==> config.mk <==
export PLATFORM = ihp-sg13g2
export DESIGN_NAME = ps2_key_encoder_flat
export DESIGN_NICKNAME = d
export VERILOG_FILES = /design/src/rtl/ps2_key_encoder_if.sv /design/src/rtl/ps2_key_encoder.sv /design/src/flat_wrapper.sv
export SDC_FILE = /design/constraint.sdc
export NUM_CORES = 1
export LEC_CHECK = 0
export ABC_AREA = 1
export ABC_CLOCK_PERIOD_IN_PS = 3500
export BUFFER_PORTS_ARGS = -buffer_cell sg13g2_buf_2
export CAP_MARGIN = 25
export CELL_PAD_IN_SITES_DETAIL_PLACEMENT = 1
export CELL_PAD_IN_SITES_GLOBAL_PLACEMENT = 1
export CORE_MARGIN = 18
export CORE_UTILIZATION = 53
export CTS_BUF_LIST = sg13g2_buf_4 sg13g2_buf_8
export DETAILED_ROUTE_END_ITERATION = 10
export HOLD_SLACK_MARGIN = 0.03
export PLACE_DENSITY = 0.88
export SYNTH_ARGS = -nofsm -noshare
export SYNTH_HDL_FRONTEND = slang
export SYNTH_SLANG_ARGS = --single-unit
==> constraint.sdc <==
create_clock -name clk_sys -period 3.5 [get_ports clk_sys]
set_clock_uncertainty 0.15 [all_clocks]
set_input_delay 0.35 -clock clk_sys [delete_from_list [all_inputs] [get_ports clk_sys]]
set_output_delay 0.35 -clock clk_sys [all_outputs]
set_load 0.005 [all_outputs]
==> src/rtl/ps2_key_encoder_if.sv <==
// rtl/ps2_key_encoder_if.sv - PS/2 pin inputs and key-event outputs of the encoder
interface ps2_key_encoder_if;
  logic        ps2_clk;
  logic        ps2_data;
  logic [10:0] ps2_key;
  logic        frame_err;

  modport master (
    output ps2_clk,
    output ps2_data,
    input  ps2_key,
    input  frame_err
  );

  modport slave (
    input  ps2_clk,
    input  ps2_data,
    output ps2_key,
    output frame_err
  );
endinterface

==> src/rtl/ps2_key_encoder.sv <==
// rtl/ps2_key_encoder.sv - PS/2 keyboard receiver producing {toggle, pressed, ext, code} events
module ps2_key_encoder #(
  parameter int FILTER      = 4,
  parameter int TIMEOUT_CYC = 4096
) (
  input  logic              clk_sys,
  input  logic              RESET_N,
  ps2_key_encoder_if.slave  bus
);

  localparam int FW = $clog2(FILTER) + 1;
  localparam int TW = $clog2(TIMEOUT_CYC + 1);
  localparam logic [FW-1:0] FCNT_MAX = FW'(FILTER - 1);
  localparam logic [TW-1:0] TMO_MAX  = TW'(TIMEOUT_CYC - 1);

  typedef enum logic [1:0] {IDLE, DATA, PARITY, STOP} state_t;

  state_t        state_q, state_d;
  logic          clk_s1_q, clk_s1_d, clk_s2_q, clk_s2_d;
  logic          dat_s1_q, dat_s1_d, dat_s2_q, dat_s2_d;
  logic          clk_filt_q, clk_filt_d, dat_filt_q, dat_filt_d;
  logic [FW-1:0] clk_cnt_q, clk_cnt_d, dat_cnt_q, dat_cnt_d;
  logic          clk_prev_q, clk_prev_d;
  logic [2:0]    bit_cnt_q, bit_cnt_d;
  logic [7:0]    shreg_q, shreg_d;
  logic          parity_q, parity_d;
  logic          ext_q, ext_d, rel_q, rel_d;
  logic [TW-1:0] tmo_q, tmo_d;
  logic [10:0]   key_q, key_d;
  logic          frame_err_q, frame_err_d;
  logic          fall, timeout, frame_valid;

  always_ff @(posedge clk_sys or negedge RESET_N) begin
    if (!RESET_N) begin
      state_q     <= IDLE;
      clk_s1_q    <= 1'b1;
      clk_s2_q    <= 1'b1;
      dat_s1_q    <= 1'b1;
      dat_s2_q    <= 1'b1;
      clk_filt_q  <= 1'b1;
      dat_filt_q  <= 1'b1;
      clk_cnt_q   <= '0;
      dat_cnt_q   <= '0;
      clk_prev_q  <= 1'b1;
      bit_cnt_q   <= '0;
      shreg_q     <= '0;
      parity_q    <= 1'b0;
      ext_q       <= 1'b0;
      rel_q       <= 1'b0;
      tmo_q       <= '0;
      key_q       <= '0;
      frame_err_q <= 1'b0;
    end else begin
      state_q     <= state_d;
      clk_s1_q    <= clk_s1_d;
      clk_s2_q    <= clk_s2_d;
      dat_s1_q    <= dat_s1_d;
      dat_s2_q    <= dat_s2_d;
      clk_filt_q  <= clk_filt_d;
      dat_filt_q  <= dat_filt_d;
      clk_cnt_q   <= clk_cnt_d;
      dat_cnt_q   <= dat_cnt_d;
      clk_prev_q  <= clk_prev_d;
      bit_cnt_q   <= bit_cnt_d;
      shreg_q     <= shreg_d;
      parity_q    <= parity_d;
      ext_q       <= ext_d;
      rel_q       <= rel_d;
      tmo_q       <= tmo_d;
      key_q       <= key_d;
      frame_err_q <= frame_err_d;
    end
  end

  // A filtered line only flips after FILTER straight samples disagreeing with it.
  always_comb begin
    clk_s1_d   = bus.ps2_clk;
    clk_s2_d   = clk_s1_q;
    dat_s1_d   = bus.ps2_data;
    dat_s2_d   = dat_s1_q;
    clk_filt_d = clk_filt_q;
    dat_filt_d = dat_filt_q;
    clk_cnt_d  = '0;
    dat_cnt_d  = '0;
    if (clk_s2_q != clk_filt_q) begin
      if (clk_cnt_q == FCNT_MAX) clk_filt_d = clk_s2_q;
      else                       clk_cnt_d  = clk_cnt_q + 1'b1;
    end
    if (dat_s2_q != dat_filt_q) begin
      if (dat_cnt_q == FCNT_MAX) dat_filt_d = dat_s2_q;
      else                       dat_cnt_d  = dat_cnt_q + 1'b1;
    end
    clk_prev_d = clk_filt_q;
  end

  assign fall        = clk_prev_q & ~clk_filt_q;
  assign timeout     = (state_q != IDLE) && (tmo_q == TMO_MAX) && !fall;
  assign frame_valid = dat_filt_q & (^{shreg_q, parity_q});

  always_comb begin
    state_d = state_q;
    if (fall) begin
      case (state_q)
        IDLE:    if (!dat_filt_q) state_d = DATA;
        DATA:    if (bit_cnt_q == 3'd7) state_d = PARITY;
        PARITY:  state_d = STOP;
        default: state_d = IDLE;
      endcase
    end else if (timeout) begin
      state_d = IDLE;
    end
  end

  always_comb begin
    bit_cnt_d   = bit_cnt_q;
    shreg_d     = shreg_q;
    parity_d    = parity_q;
    ext_d       = ext_q;
    rel_d       = rel_q;
    key_d       = key_q;
    frame_err_d = 1'b0;
    tmo_d       = (state_q == IDLE || fall || timeout) ? '0 : tmo_q + 1'b1;
    if (fall) begin
      case (state_q)
        IDLE:   bit_cnt_d = '0;
        DATA: begin
          shreg_d   = {dat_filt_q, shreg_q[7:1]};
          bit_cnt_d = bit_cnt_q + 1'b1;
        end
        PARITY: parity_d = dat_filt_q;
        default: begin
          if (!frame_valid) begin
            frame_err_d = 1'b1;
            ext_d       = 1'b0;
            rel_d       = 1'b0;
          end else begin
            case (shreg_q)
              8'hE0: ext_d = 1'b1;
              8'hF0: rel_d = 1'b1;
              // Controller responses carry no key information and reset any prefix.
              8'hFA, 8'hAA, 8'hEE, 8'hFE, 8'h00, 8'hFF: begin
                ext_d = 1'b0;
                rel_d = 1'b0;
              end
              default: begin
                key_d = {~key_q[10], ~rel_q, ext_q, shreg_q};
                ext_d = 1'b0;
                rel_d = 1'b0;
              end
            endcase
          end
        end
      endcase
    end else if (timeout) begin
      frame_err_d = 1'b1;
      ext_d       = 1'b0;
      rel_d       = 1'b0;
    end
  end

  assign bus.ps2_key   = key_q;
  assign bus.frame_err = frame_err_q;

endmodule

==> src/flat_wrapper.sv <==
// flat-port wrapper written by rule: the top's interface ports become plain ports
module ps2_key_encoder_flat 
#(
  parameter int FILTER      = 4,
  parameter int TIMEOUT_CYC = 4096
)
  (clk_sys, RESET_N, bus_ps2_clk, bus_ps2_data, bus_ps2_key, bus_frame_err);
  ps2_key_encoder_if bus_i ();
  input  logic clk_sys;
  input  logic RESET_N;
  input wire logic [$bits(bus_i.ps2_clk)-1:0] bus_ps2_clk;
  input wire logic [$bits(bus_i.ps2_data)-1:0] bus_ps2_data;
  output wire logic [$bits(bus_i.ps2_key)-1:0] bus_ps2_key;
  output wire logic [$bits(bus_i.frame_err)-1:0] bus_frame_err;
  assign bus_i.ps2_clk = bus_ps2_clk;
  assign bus_i.ps2_data = bus_ps2_data;
  assign bus_ps2_key = bus_i.ps2_key;
  assign bus_frame_err = bus_i.frame_err;
  ps2_key_encoder #(.FILTER(FILTER), .TIMEOUT_CYC(TIMEOUT_CYC)) u_core (.clk_sys(clk_sys), .RESET_N(RESET_N), .bus(bus_i));
endmodule
==> reports/summary.txt <==
Status: finished clean
Post-DRT Antenna Nets: 0
Yosys reg bits: 54
Max frequency: 530 MHz
WL Metal3: 2.64 mm
# rows: 23
Max stage delay on crit path: 300 ps
CTS clk-pin slew, worst paths: 50 ps
Fraction of layout cells with a size suffix above 1: 0.100
Synth cell types: 24
Worst EP arrival: 1850 ps
DP Wirelength: 4.88 mm
Drt first-iter violations: 84
WP data required: 3470 ps
Crit Path Category: flip-flop to flip-flop
Syn nets: 258
Number of antenna cells inserted: 0
Power per standard cell area: 349 mW/mm^2
Ports: 16
Crit start category: flip-flop
Final min period: 1890 ps
Initial core utilization: 0.552
Hold WC Path Type: flip-flop to flip-flop
Peak supply drop: 0.00379 V
CP bufs+invs: 1
Root Buffer: buf_4
Wirelength per Cell: 21.5 microns
Routed via count: 1708
Largest cells by area after synthesis: dfrbpq_1 61%, nand2_1 7.1%, nor2_1 6.1%
Placeable Area: 0.00780 sq mm
Setup TNS Final: 0 ps
Synth area leader: dfrbpq_1
Actual slew at the worst max-slew pin: 292 ps
Post-Syn Instances: 254
Dpl ws: 1630 ps
WL final: 6.24 mm
Final Core Density: 0.597
CP top delay family: simple AND/OR/NAND/NOR gates
Seq/Total Area, Yosys: 0.614
Top cell type's share of synthesized area: 0.614
Post-CTS Setup Bufs: 0
Synthesized area: 0.00431 sq mm
Slowest cell on crit path: nand4_1
Remaining DRCs: 0
Clk sinks: 54
Vias in the first global route: 1812
Nets@finish: 294
TritonRoute pass-1 iters: 4
Vias per inst: 5.89
Die W: 126 microns
Final Hold Vio Count: 0
Largest net degree at the start of global routing: 9
Post_cts resized: 0
GR Overflow Total: 0
PnR worst setup slack: 1610 ps
Max-fanout violation count: 0
Fillers: 524
First-pass GRT wire length: 10.6 mm
Die Ht: 126 microns
PnR Total Power: 0.00162 W
Metal4 WL: 26 microns
Initial antenna violation count: 0
Number of port buffers: 15
Crit. End Element: flip-flop
RSZ-0062 raised after global routing: no
Syn avg cell area: 17.0 sq um
CTS Buffer Depth: 2
Fin crit share: 0.539
Length of routed wiring on Metal2: 3.57 mm
Leak: 185 nW
CTS tree: done
Main synth FF type: dfrbpq_1
Placer Congestion: 0.446
GRT Util Overall: 0.0597
Endpoints failing setup: 0
Worst-path maximum fanout: 8
Clock latency on the worst-skew pair: 230 ps
Rel. slew slack: 0.884
Max Cap Viol: 0
N_taps: 0
Max Slew Vio Count: 0
Hold_buf cts: 0
Number of buffers created by CTS: 9
Full die area: 0.0159 sq mm
CP Cell Sequence: nand3_1 -> nor3_2 -> nand4_1 -> nor4_2 -> nand2_1 -> o21ai_1 -> buf_1 -> nor3_1
Htree depth: 3
Yosys warns: 1
Area Growth Syn to Fin: 8.09%
[layout make-up]
cell class	count	area (sq um)	area share
clock buffer	9	131	0.0281
clock inverter	2	10.9	0.00234
inverter	37	201	0.0433
multi-input combinational	159	1430	0.307
sequential	54	2650	0.568
timing repair buffer	29	238	0.0511
[layer usage]
metal   global-route usage  vias up  share of wire
Metal2               0.160      777           0.57
Metal5                   0        -              0
Metal1                   -      923              -
Metal4                   0        0         0.0042
Metal3              0.0876        8           0.42
[final timing paths]
path                                 start                     to  slack [ps]  cells past startpoint
max                        u_core.tmo_q[0]        u_core.tmo_q[6]        1610                      8
min                        u_core.dat_s1_q        u_core.dat_s2_q          40                      0
max in group asynchronous          RESET_N  u_core.bus.ps2_key[2]        2230                      4
min in group asynchronous          RESET_N    u_core.clk_cnt_q[2]         200                      1
max reg2reg                u_core.tmo_q[0]        u_core.tmo_q[6]        1610                      8
min reg2reg                u_core.dat_s1_q        u_core.dat_s2_q          40                      0
[cell usage after synthesis (all sizes together) (2+ instances only)]
cell / count
nor2b: 2
buf: 4
nand2: 43
inv: 37
dfrbpq: 54
xor2: 3
a21oi: 7
nand4: 3
nor3: 15
a22oi: 2
xnor2: 9
nand2b: 4
nor2: 37
nand3: 6
o21ai: 23
[report_power, final]
group          switching, W  internal (W)
logic              0.000192      0.000131
registers         0.0000688       0.00101
clock network      0.000125     0.0000965
total              0.000386       0.00124
[state kept, by name, indices dropped and copies added (netlist names)]
signal                cells
u_core.tmo_q             13
u_core.bus.ps2_key       11
u_core.shreg_q            8
u_core.bit_cnt_q          3
u_core.clk_cnt_q          3
u_core.dat_cnt_q          3
u_core.state_q            2
u_core.bus.frame_err      1
u_core.clk_filt_q         1
u_core.clk_prev_q         1
u_core.clk_s1_q           1
u_core.clk_s2_q           1
u_core.dat_filt_q         1
u_core.dat_s1_q           1
u_core.dat_s2_q           1
u_core.ext_q              1
u_core.parity_q           1
u_core.rel_q              1
[cell families after synthesis]
kind of cell / count (synthesis) / synth area share
buffers and inverters: 41 / 0.0539
AND/OR/NAND/NOR: 113 / 0.216
XOR/XNOR: 12 / 0.0404
multiplexers: 1 / 0.00421
AO/OA/AOI/OAI: 33 / 0.0716
flip-flops: 54 / 0.614
[stage by stage]
stage | hold WS [ps] | instances | instance area [sq um]
2_1_floorplan | 33.6 | 254 | 4310
3_3_place_gp | 35.4 | 279 | 4510
3_5_place_dp | 36.3 | 279 | 4510
4_1_cts | 46.2 | 290 | 4660
5_1_grt | 52.6 | 290 | 4660
6_report | 43.2 | 290 | 4660
[worst register-to-register path: stages, from the launching register on]
cell and delay, ps:
dfrbpq_1 220, nand3_1 160, nor3_2 160, nand4_1 300, nor4_2 210, nand2_1 110, o21ai_1 170, buf_1 220
nor3_1 80
[cells in the final DEF, fill, tap and decap left out]
cell type	count
dfrbpq_1	54
nand2_1	42
inv_1	39
nor2_1	36
o21ai_1	23
buf_2	15
buf_1	14
nor3_1	13
xnor2_1	9
buf_4	9
a21oi_1	7
nand3_1	6
nand2b_1	4
nand4_1	3
xor2_1	3
nor3_2	2
nor2b_1	2
a22oi_1	2
nor4_2	1
and3_1	1
nor2_2	1
mux2_1	1
nand2_2	1
and4_1	1
a221oi_1	1
(Power assumes the default switching activity.)
